[src/rtl/mem_access_stage.sv]
// MEM pipeline stage: runs loads and stores over a req/ack data-memory bus and presents an aligned result bundle.
// Optional bus watchdog compiled in with `define MEM_ACCESS_TIMEOUT_EN (adds bus_error_out).
module mem_access_stage #(
    parameter int ADDR_W         = 32,
    parameter int TIMEOUT_CYCLES = 255
) (
    input  logic              clk,
    input  logic              reset,
    input  logic              in_valid,
    input  logic [31:0]       alu_result_in,
    input  logic [31:0]       store_data_in,
    input  logic              mem_read_in,
    input  logic              mem_write_in,
    input  logic [1:0]        mem_size_in,
    input  logic              mem_unsigned_in,
    input  logic [4:0]        reg_write_addr_in,
    input  logic              reg_write_en_in,
    output logic              stall_out,
    output logic              dmem_req,
    output logic              dmem_we,
    output logic [ADDR_W-1:0] dmem_addr,
    output logic [31:0]       dmem_wdata,
    output logic [3:0]        dmem_be,
    input  logic              dmem_ack,
    input  logic [31:0]       dmem_rdata,
    output logic              out_valid,
    output logic [31:0]       mem_data_out,
    output logic [31:0]       alu_result_out,
    output logic [4:0]        reg_write_addr_out,
    output logic              reg_write_en_out,
    output logic              misaligned_out
`ifdef MEM_ACCESS_TIMEOUT_EN
    ,
    output logic              bus_error_out
`endif
);

    if (ADDR_W < 3 || ADDR_W > 32 || TIMEOUT_CYCLES < 1) begin : g_param_check
        $error("mem_access_stage: ADDR_W must be 3..32 and TIMEOUT_CYCLES >= 1");
    end

    typedef enum logic {IDLE, ACCESS} state_t;
    state_t state, state_nxt;

    logic        is_mem, misaligned, timeout;
    logic [3:0]  be_calc;
    logic [31:0] wdata_calc, load_data;
    logic [7:0]  lane_b;
    logic [15:0] lane_h;

    // Instruction fields held for the duration of a bus access
    logic [31:0] lat_alu;
    logic [4:0]  lat_rd;
    logic        lat_rd_en, lat_load, lat_unsigned;
    logic [1:0]  lat_size;

    assign stall_out = (state == ACCESS);

    always_comb begin
        is_mem     = mem_read_in | mem_write_in;
        misaligned = 1'b0;
        be_calc    = 4'b1111;
        wdata_calc = store_data_in;
        case (mem_size_in)
            2'b00: begin
                be_calc    = 4'b0001 << alu_result_in[1:0];
                wdata_calc = {4{store_data_in[7:0]}};
            end
            2'b01: begin
                misaligned = alu_result_in[0];
                be_calc    = alu_result_in[1] ? 4'b1100 : 4'b0011;
                wdata_calc = {2{store_data_in[15:0]}};
            end
            default: misaligned = |alu_result_in[1:0];
        endcase
    end

    always_comb begin
        lane_b    = dmem_rdata[{lat_alu[1:0], 3'b000} +: 8];
        lane_h    = dmem_rdata[{lat_alu[1], 4'b0000} +: 16];
        load_data = dmem_rdata;
        case (lat_size)
            2'b00:   load_data = lat_unsigned ? {24'h0, lane_b} : {{24{lane_b[7]}}, lane_b};
            2'b01:   load_data = lat_unsigned ? {16'h0, lane_h} : {{16{lane_h[15]}}, lane_h};
            default: load_data = dmem_rdata;
        endcase
    end

`ifdef MEM_ACCESS_TIMEOUT_EN
    localparam int CNT_W = ($clog2(TIMEOUT_CYCLES + 1) > 8) ? $clog2(TIMEOUT_CYCLES + 1) : 8;
    logic [CNT_W-1:0] wait_cnt;

    // Held at zero in IDLE so every access starts counting from 0
    always_ff @(posedge clk or negedge reset) begin
        if (!reset)
            wait_cnt <= '0;
        else if (state == IDLE)
            wait_cnt <= '0;
        else if (!dmem_ack)
            wait_cnt <= wait_cnt + CNT_W'(1);
    end

    assign timeout = (state == ACCESS) && !dmem_ack && (wait_cnt == CNT_W'(TIMEOUT_CYCLES - 1));
`else
    assign timeout = 1'b0;
`endif

    always_ff @(posedge clk or negedge reset) begin
        if (!reset)
            state <= IDLE;
        else
            state <= state_nxt;
    end

    always_comb begin
        state_nxt = state;
        case (state)
            IDLE:    if (in_valid && is_mem && !misaligned) state_nxt = ACCESS;
            ACCESS:  if (dmem_ack || timeout) state_nxt = IDLE;
            default: state_nxt = IDLE;
        endcase
    end

    always_ff @(posedge clk or negedge reset) begin
        if (!reset) begin
            dmem_req           <= 1'b0;
            dmem_we            <= 1'b0;
            dmem_addr          <= '0;
            dmem_wdata         <= '0;
            dmem_be            <= '0;
            out_valid          <= 1'b0;
            mem_data_out       <= '0;
            alu_result_out     <= '0;
            reg_write_addr_out <= '0;
            reg_write_en_out   <= 1'b0;
            misaligned_out     <= 1'b0;
            lat_alu            <= '0;
            lat_rd             <= '0;
            lat_rd_en          <= 1'b0;
            lat_load           <= 1'b0;
            lat_unsigned       <= 1'b0;
            lat_size           <= '0;
`ifdef MEM_ACCESS_TIMEOUT_EN
            bus_error_out      <= 1'b0;
`endif
        end else begin
            out_valid <= 1'b0;
            if (state == IDLE) begin
                if (in_valid && (!is_mem || misaligned)) begin
                    out_valid          <= 1'b1;
                    alu_result_out     <= alu_result_in;
                    reg_write_addr_out <= reg_write_addr_in;
                    reg_write_en_out   <= reg_write_en_in & ~is_mem;
                    misaligned_out     <= is_mem;
                    mem_data_out       <= '0;
`ifdef MEM_ACCESS_TIMEOUT_EN
                    bus_error_out      <= 1'b0;
`endif
                end else if (in_valid) begin
                    dmem_req     <= 1'b1;
                    dmem_we      <= mem_write_in & ~mem_read_in;
                    dmem_addr    <= {alu_result_in[ADDR_W-1:2], 2'b00};
                    dmem_wdata   <= wdata_calc;
                    dmem_be      <= be_calc;
                    lat_alu      <= alu_result_in;
                    lat_rd       <= reg_write_addr_in;
                    lat_rd_en    <= reg_write_en_in;
                    lat_load     <= mem_read_in;
                    lat_unsigned <= mem_unsigned_in;
                    lat_size     <= mem_size_in;
                end
            end else if (dmem_ack || timeout) begin
                // An ack coinciding with the watchdog expiry still completes normally
                dmem_req           <= 1'b0;
                out_valid          <= 1'b1;
                alu_result_out     <= lat_alu;
                reg_write_addr_out <= lat_rd;
                reg_write_en_out   <= lat_rd_en & dmem_ack;
                misaligned_out     <= 1'b0;
                mem_data_out       <= (lat_load && dmem_ack) ? load_data : '0;
`ifdef MEM_ACCESS_TIMEOUT_EN
                bus_error_out      <= ~dmem_ack;
`endif
            end
        end
    end

endmodule

[config.mk]
export PLATFORM = asap7
export DESIGN_NAME = mem_access_stage
export DESIGN_NICKNAME = d
export VERILOG_FILES = /design/src/rtl/mem_access_stage.sv
export SDC_FILE = /design/constraint.sdc
export NUM_CORES = 1
export LEC_CHECK = 0
export BUFFER_PORTS_ARGS = -buffer_cell BUFx2_ASAP7_75t_R
export CORE_ASPECT_RATIO = 1.2
export CORE_MARGIN = 0.75
export CORE_UTILIZATION = 40
export CORNER = BC
export CTS_CLUSTER_DIAMETER = 8
export CTS_CLUSTER_SIZE = 10
export DETAILED_ROUTE_END_ITERATION = 8
export GPL_ROUTABILITY_DRIVEN = 0
export PLACE_DENSITY = 0.62
export SLEW_MARGIN = 20
export SYNTH_ARGS = -nofsm -noshare
export SYNTH_HDL_FRONTEND = slang
export SYNTH_SLANG_ARGS = --single-unit
[constraint.sdc]
# times in ps, capacitances in fF
create_clock -name clk -period 515 [get_ports clk]
set_input_delay 103 -clock clk [delete_from_list [all_inputs] [get_ports clk]]
set_output_delay 103 -clock clk [all_outputs]
set_load 0.5 [all_outputs]
### After elaboration in Yosys (flattened, before gate mapping)

Index checks and enable logic that the tools add are counted.

| word-level totals | value |
|---|---|
| register bits after elaboration | 183 |
| input bits | 111 |
| output and inout port bits | 143 |

| cells by class | value |
|---|---|
| eq/ne operators | 4 |
| shift-type cells | 3 |
| mux-type cells | 32 |
| bitwise operators | 8 |
| reduce and logical (&&, ||, !) cells | 15 |

Operators by type and width:

| kind | number |
|---|---|
| 32-bit two-way mux | 9 |
| 32-bit case mux with 2 select lines | 2 |
| 32-bit by 6-bit indexed part select with 16-bit output | 1 |
| 32-bit by 6-bit indexed part select with 8-bit output | 1 |
| 5-bit two-way mux | 3 |
| 1-bit two-way mux | 14 |
| 4-bit case mux with 2 select lines | 1 |
| 3-bit AND reduction | 2 |
| 2-bit by 1-bit == test with 1-bit output (second input constant) | 2 |
| 1-bit logical AND | 4 |
| 2-bit zero test | 2 |
| 4-bit two-way mux | 1 |
| 2-bit != test (second input constant) | 2 |
| 1-bit NOT | 4 |
| 1-bit case mux with 2 select lines | 2 |
| 2-bit nonzero test | 2 |
| 1-bit by 2-bit << shifter with 4-bit output (first input constant) | 1 |
| 1-bit AND | 3 |
| 1-bit zero test | 2 |
| 2-bit AND reduction | 1 |
| 2-bit OR reduction | 1 |
| 1-bit logical OR | 1 |
| 1-bit bitwise OR | 1 |

### Depth between registers and ports, before layout

Gate-level depths: netlist (run 1).

| logic depth | value |
|---|---|
| word-level depth | 6 |
| depth in mapped cells | 8 |

### Worst setup path before layout (run 1)

OpenSTA, ideal clock, no wires.

| timing path | value |
|---|---|
| kind | input -> register |
| start point | in mem_size_in[0] |
| end point | reg alu_result_out[24] |
| setup time | 14.7 ps |
| data arrival time | 233.1 ps |
| required time | 500.3 ps |
| slack | 267.3 ps |
| stages | 8 |
| path buffers | 3 |
| cell sequence | OR2x2 > BUFx6f > AOI21x1 > OR2x2 > BUFx3 > BUFx3 > AO221x1 > OA21x2 |

| between the ends | value |
|---|---|
| cells in the longest elaborated chain, start to end | 6 |
| elaborated cells on any way between the ends | 7 |

Ends and longest elaborated chain:

| what | RTL line | text |
|---|---|---|
| from (decl) | 14 | `input logic [1:0] mem_size_in,` |
| 2-bit by 1-bit == test with 1-bit output / 2-bit zero test (equally long branches) | 64 | `case (mem_size_in)` |
| 1-bit case mux with 2 select lines (*) | 64 |  |
| 1-bit logical OR (*) | 149 | `if (in_valid && (!is_mem \|\| misaligned)) begin` |
| 1-bit logical AND (*) | 149 |  |
| 2-bit nonzero test (no line) (*) | - |  |
| 2-bit AND reduction (no line) (*) | - |  |
| to (signal assigned) | 151 | `alu_result_out <= alu_result_in;` |
| to (signal assigned) | 176 | `alu_result_out <= lat_alu;` |
| to (decl) | 28 | `output logic [31:0] alu_result_out,` |

Mark *: on every way between the ends. The rest lies on a longest branch, timed or not.
A chain may end at the register's enable or synchronous reset.

### Final worst setup path (run 1)

| timing path | value |
|---|---|
| start point | reg state (netlist: stall_out) |
| end point | reg lat_alu[19] |

| between the ends | value |
|---|---|
| cells in the longest elaborated chain, start to end | 2 |

Ends and longest elaborated chain:

| what | RTL line | text |
|---|---|---|
| from (decl) | 43 | `state_t state, state_nxt;` |
| from (signal assigned) | 112 | `state <= state_nxt;` |
| 1-bit NOT (no line) | - |  |
| 3-bit AND reduction (no line) | - |  |
| to (signal assigned) | 165 | `lat_alu <= alu_result_in;` |
| to (decl) | 52 | `logic [31:0] lat_alu;` |

Every way passes these cells.

==> results of run 1 <==
per-stage QoR:
| step | hold WS (ps) | total power, mW | utilization [%] | cells | instance area, sq um |
|---|---|---|---|---|---|
| 3_5_place_dp | 39.3 | 1.17 | 47.9 | 1344 | 144 |
| 3_3_place_gp | 38.8 | 1.17 | 47.9 | 1344 | 144 |
| 6_report | 39.3 | 1.60 | 49.6 | 1375 | 149 |
| 2_1_floorplan | 37.2 | 1.01 | - | 1045 | 128 |
| 5_1_grt | 40.1 | 1.66 | 49.6 | 1375 | 149 |
| 4_1_cts | 39.5 | 1.61 | 49.6 | 1375 | 149 |
per-layer routing:
metal  vias to the layer above  share of wire (%)  routed length [um]  GRT usage [%]
M5                           0                4.7                 146           3.55
M6                           0                  0                   0              0
M7                           -                  0                   0              0
M4                         161                 11                 326           3.43
M3                         743                 49                1510           20.9
M2                        5380                 36                1120           23.2
M1                        3482                  -                   -              -
sequential cells by signal, summed over array words and instances (netlist names), 2 cells and up:
name and cells:
mem_data_out 32, lat_size 2, alu_result_out 32, reg_write_addr_out 5, lat_rd 5, dmem_wdata 32
dmem_be 4, lat_alu 32
cells by family after synthesis:
logic type / count (synthesis) / synth area share [%]
AO/OA/AOI/OAI: 277 / 25.4
buffers and inverters: 261 / 12.3
AND/OR/NAND/NOR: 199 / 14.5
flip-flops: 153 / 47.8
other: 2 / 0.0721
layout by cell type, fill, tap and decap left out:
cell / count
OR3x1: 21
AO221x1: 48
INVx1: 155
NOR2x1: 44
INVx3: 4
INVx2: 4
OA21x2: 56
OA211x2: 25
AOI21x1: 26
TIELOx1: 2
DFFASRHQNx1: 153
TIEHIx1: 153
AO222x2: 3
AO32x1: 31
AO32x2: 1
AOI211x1: 1
BUFx2: 250
OAI22x1: 1
AO21x1: 82
AND2x2: 31
BUFx6f: 1
AND4x1: 2
BUFx10: 16
OR2x2: 10
BUFx12: 3
AO22x1: 1
NAND2x2: 2
AND3x1: 52
BUFx8: 3
INVx4: 1
NAND2x1: 36
INVx5: 3
OAI21x1: 2
BUFx3: 10
BUFx4: 1
AND3x4: 1
layout make-up:
| type | count | area (sq um) | area share, % |
|---|---|---|---|
| flip-flops and latches | 153 | 58.0 | 39.0 |
| multi-input cells | 476 | 48.5 | 32.6 |
| repair buffers | 261 | 19.2 | 12.9 |
| inverters | 159 | 7.01 | 4.71 |
| tie cells | 155 | 6.78 | 4.55 |
| clock buffers | 23 | 4.59 | 3.09 |
| well taps | 140 | 4.08 | 2.74 |
| clock inverters | 8 | 0.685 | 0.460 |
worst register-to-register path, stage by stage (launching register included):
cell,delay [ps]
DFFASRHQNx1,42
BUFx6f,34
OA211x2,108
NAND2x2,105
BUFx3,50
AO21x1,23
how the worst min path moves through the flow:
stage	from	slack, ps	cells past startpoint	endpoint
floorplan	mem_data_out[15]$_DFFE_PN0P_	37	1	mem_data_out[15]$_DFFE_PN0P_
global placement	mem_data_out[15]$_DFFE_PN0P_	39	1	mem_data_out[15]$_DFFE_PN0P_
detailed placement	mem_data_out[15]$_DFFE_PN0P_	39	1	mem_data_out[15]$_DFFE_PN0P_
CTS	mem_data_out[15]$_DFFE_PN0P_	40	1	mem_data_out[15]$_DFFE_PN0P_
global route	mem_data_out[15]$_DFFE_PN0P_	40	1	mem_data_out[15]$_DFFE_PN0P_
finish	dmem_wdata[14]$_DFFE_PN0P_	39	1	dmem_wdata[14]$_DFFE_PN0P_
power by group:
group	internal (mW)	switching, mW	leakage (nW)
clock	0.257	0.183	4.85
sequential	0.532	0.0706	17.6
combinational	0.296	0.265	47.1
==> metrics, run 1 <==
status complete, no violations; Power Dens Cells 10,800 mW/mm^2; crit-path max cell delay 99 ps; worst-path fanout max 78; Core ar. 300 sq um; CTS tree built; Crit path depth 5; Die ar. 358 sq um; Final Max Tran Viols 0; total gr overflow 0; postcts setup bufs 0; CP Class reg2reg; # port buffers 251; clock tree buffer depth 2; critical path arrival 424 ps; post-synth cell types 30; period utilization 73.1%; Initial DRT Pass Iterations 4; DIE HEIGHT 20.6 um; Die Width 17.4 um; largest cells by area after synthesis DFFASRHQNx1 (48%), AO21x1 (5.9%), AO221x1 (5.8%); first-pass GRT wire length 4.73 mm; most frequent cell after synthesis INVx1; top cells by count, synth INVx1 (155), DFFASRHQNx1 (153), BUFx2 (86); Synth Warn # 1; via count of the first global-routing pass 8,831; Pleak 69.5 nW; post_cts resized 0; Syn Std Cell Area 121 sq um; Worst Tran Pin Value 228 ps; final worst slack 139 ps; P&R area growth vs syn 22.6%; CP Capture Point lat_alu[19]$_DFFE_PN0P_; FF+latch count, synth 153; crit start category flip-flop; hold violation count in the final report 0; Hold Crit Class reg2reg; Crit. End Element flip-flop; GRT Resource Usage Total 10.4%; max_slew headroom 28.9%; Final HPWL DP 2.16 mm; final worst path period need 376 ps; total CTS buffers 17; share of cells above drive strength 1 34.4%; pre-CTS WS 135 ps; vias per cell 7.10; largest net degree at the start of global routing 79; cell breakdown of the critical path BUFx6f -> OA211x2 -> NAND2x2 -> BUFx3 -> AO21x1; final setup violation count 0; clk root buf BUFx4; top_reg_cell synth DFFASRHQNx1; Sink Count 153; fillers 1,714; top cell type's share of synthesized area 47.8%; clk slew on worst S/H paths 13 ps; H-tree levels 4; CP delay by family, top compound AO/OA/AOI/OAI gates; antenna fix cells 0; register area share after synthesis 47.8%; asr flop ratio synth 100%; vias 9,766; WP data required 563 ps; Crit path buffers/inverters 2; DR WL/cell 2.26 um; routed wire length 3.10 mm; Final Skew 4.00 ps; Max Clk Rate 2660 MHz; Yosys top cell by area DFFASRHQNx1; DR iter-0 viols 295; # rows 70; Syn Area/Cell 0.136 sq um; post-synthesis cell count 892; CTS Hold Buffers Added 0; final net count 1,334; # DRC 0; Routed Antenna Nets 0; Crit-path slowest cell NAND2x2; max cap viols 0; IO Count 254; RSZ-0062 raised after global routing false; r2r startpoint stall_out$_DFF_PN0_; VDD IR-drop max 2740 uV; latest clock arrival within the worst-skew pair 64 ps; Initial Util 40.5%; worst r2r dst lat_alu[19]$_DFFE_PN0P_; total negative slack 0 ps; worst reg2reg path depth 5; CP Launch Point stall_out$_DFF_PN0_; r2r setup slk 139 ps
(Power assumes the default switching activity.)
==> inputs of run 2 (changes only) <==
--- a/config.mk
+++ b/config.mk
@@ -14,7 +14,7 @@
 export CTS_CLUSTER_SIZE = 10
 export DETAILED_ROUTE_END_ITERATION = 8
 export GPL_ROUTABILITY_DRIVEN = 0
-export PLACE_DENSITY = 0.62
+export PLACE_DENSITY = 0.65
 export SLEW_MARGIN = 20
 export SYNTH_ARGS = -nofsm -noshare
 export SYNTH_HDL_FRONTEND = slang
==> constraint.sdc (replaced) <==
# times in ps, capacitances in fF
create_clock -name clk -period 310 [get_ports clk]
set_input_delay 62 -clock clk [delete_from_list [all_inputs] [get_ports clk]]
set_output_delay 62 -clock clk [all_outputs]
set_load 0.5 [all_outputs]
==> metrics, run 2 (synthesized netlist as in run 1, its figures left out) <==
status complete, no violations (unchanged); area taken by multi-input logic gates 48.5 sq um (unchanged); FF+latch area 58.0 sq um (unchanged); final setup violation count 0 (unchanged); max cap viols 0 (unchanged); commonest non-fill, non-tap cell in the layout BUFx2 (unchanged); Max Clk Rate 4140 MHz (was 2660 MHz); pre-CTS WS 70.3 ps (was 135 ps); Routed Antenna Nets 0 (unchanged); latest clock arrival within the worst-skew pair 64 ps (about the same); final worst path period need 242 ps (was 376 ps); # rows 70 (unchanged); total gr overflow 0 (unchanged); Final HPWL DP 2.23 mm (was 2.16 mm); GRT Resource Usage Total 10.6% (was 10.4%); Pleak 70.4 nW (was 69.5 nW); largest net degree at the start of global routing 50 (was 79); final net count 1,346 (was 1,334); VDD IR-drop max 4760 uV (was 2740 uV); DR WL/cell 2.28 um (was 2.26 um); # DRC 0 (unchanged); Sink Count 153 (unchanged); critical path arrival 298 ps (was 424 ps); Crit-path slowest cell DFFASRHQNx1 (was NAND2x2); Die ar. 358 sq um (unchanged); postcts setup bufs 0 (unchanged); IO Count 254 (unchanged); fillers 1,696 (was 1,714); clk root buf BUFx4 (unchanged); CTS Hold Buffers Added 0 (unchanged); most frequent cells in the layout BUFx2 (250), INVx1 (155), DFFASRHQNx1 (153), TIEHIx1 (153), AO21x1 (82) (unchanged); worst r2r dst mem_data_out[7]$_DFFE_PN0P_ (was lat_alu[19]$_DFFE_PN0P_); routed wire length 3.16 mm (was 3.10 mm); via count of the first global-routing pass 8,998 (was 8,831); # port buffers 251 (unchanged); first-pass GRT wire length 4.83 mm (was 4.73 mm); WP data required 366 ps (was 563 ps); hold violation count in the final report 0 (unchanged); period utilization 78.0% (was 73.1%); H-tree levels 4 (unchanged); DIE HEIGHT 20.6 um (unchanged); worst reg2reg path depth 5 (unchanged); crit-path max cell delay 62 ps (was 99 ps); Core ar. 300 sq um (unchanged); clk slew on worst S/H paths 13 ps (about the same); Hold Crit Class in2async (was reg2reg); total CTS buffers 17 (unchanged); max_slew headroom 56.8% (was 28.9%); Final Skew 3.63 ps (was 4.00 ps); r2r setup slk 68 ps (was 139 ps); CP Class reg2reg (unchanged); RSZ-0062 raised after global routing false (unchanged); antenna fix cells 0 (unchanged); CTS tree built (unchanged); Power Dens Cells 17,500 mW/mm^2 (was 10,800 mW/mm^2); Worst Tran Pin Value 138 ps (was 228 ps); cell breakdown of the critical path INVx2 -> AO21x1 -> AO32x2 -> OR3x1 -> AO32x1 (was BUFx6f -> OA211x2 -> NAND2x2 -> BUFx3 -> AO21x1); Final Max Tran Viols 0 (unchanged); Initial Util 40.5% (unchanged); share of cells above drive strength 1 35.0% (was 34.4%); total negative slack 0 ps (unchanged); vias per cell 7.12 (was 7.10); Die Width 17.4 um (unchanged); clock tree buffer depth 2 (unchanged); Crit. End Element flip-flop (unchanged); final worst slack 68.3 ps (was 139 ps); r2r startpoint lat_alu[1]$_DFFE_PN0P_ (was stall_out$_DFF_PN0_); Initial DRT Pass Iterations 4 (unchanged); DR iter-0 viols 219 (was 295); post_cts resized 0 (unchanged); crit start category flip-flop (unchanged); worst-path fanout max 25 (was 78); P&R area growth vs syn 23.3% (was 22.6%); vias 9,868 (was 9,766)
==> run 2: changes by cell type in the layout (fill, tap and decap cells not counted) <==
cell,delta
INVx3,+1
BUFx6f,+4
BUFx8,-2
INVx4,+3
BUFx3,+8
INVx5,-2
BUFx12,-1
==> run 2: worst max-delay path: cells and delay by family (launching register included) <==
family	cells	cell delay (ps)
AND/OR/NAND/NOR	1	33
buffers and inverters	1	31
AO/OA/AOI/OAI	3	99
flip-flops	1	62
==> run 2: layout make-up <==
| class | instances | area share [%] |
|---|---|---|
| tie | 155 | 4.53 |
| timing repair buffer | 273 | 13.7 |
| multi-input combinational | 476 | 32.4 |
| inverter | 159 | 4.68 |
| sequential | 153 | 38.7 |
| clock buffer | 20 | 2.68 |
| tap | 140 | 2.73 |
| clock inverter | 10 | 0.545 |
==> run 2: through the flow <==
step	hold slack [ps]	util, %	power, mW	std cells	cell area, sq um
3_5_place_dp	39.5	48.3	1.96	1356	145
3_3_place_gp	39.4	48.3	1.95	1356	145
6_report	1.34	49.9	2.63	1386	150
5_1_grt	0.771	49.9	2.72	1386	150
2_1_floorplan	37.2	-	1.68	1045	128
4_1_cts	3.44	49.9	2.64	1386	150
==> run 2: report_power, final <==
group | leakage (nW) | switching [mW] | internal [mW]
clock | 4.40 | 0.304 | 0.380
combinational | 48.4 | 0.456 | 0.494
sequential | 17.6 | 0.108 | 0.884
==> run 2: worst max-delay path by stage <==
stage,endpoint,slack [ps],startpoint
6_report,mem_data_out[7]$_DFFE_PN0P_,68,lat_alu[1]$_DFFE_PN0P_
5_1_grt,alu_result_out[3]$_DFFE_PN0P_,61,stall_out$_DFF_PN0_
4_1_cts,alu_result_out[7]$_DFFE_PN0P_,74,stall_out$_DFF_PN0_
3_5_place_dp,dmem_wdata[31]$_DFFE_PN0P_,70,alu_result_in[1]
3_3_place_gp,dmem_wdata[27]$_DFFE_PN0P_,72,alu_result_in[1]
2_1_floorplan,alu_result_out[24]$_DFFE_PN0P_,103,mem_size_in[0]
==> run 2: routing by layer <==
| layer | GRT usage (%) | share of wire [%] | vias up | wire [um] |
|---|---|---|---|---|
| M5 | 3.97 | 4.9 | 4 | 156 |
| M4 | 3.39 | 11 | 170 | 354 |
| M6 | 0 | 0 | 2 | 0 |
| M7 | 0 | 0 | - | 0 |
| M3 | 21.0 | 49 | 784 | 1550 |
| M2 | 24.0 | 35 | 5403 | 1100 |
| M1 | - | - | 3505 | - |
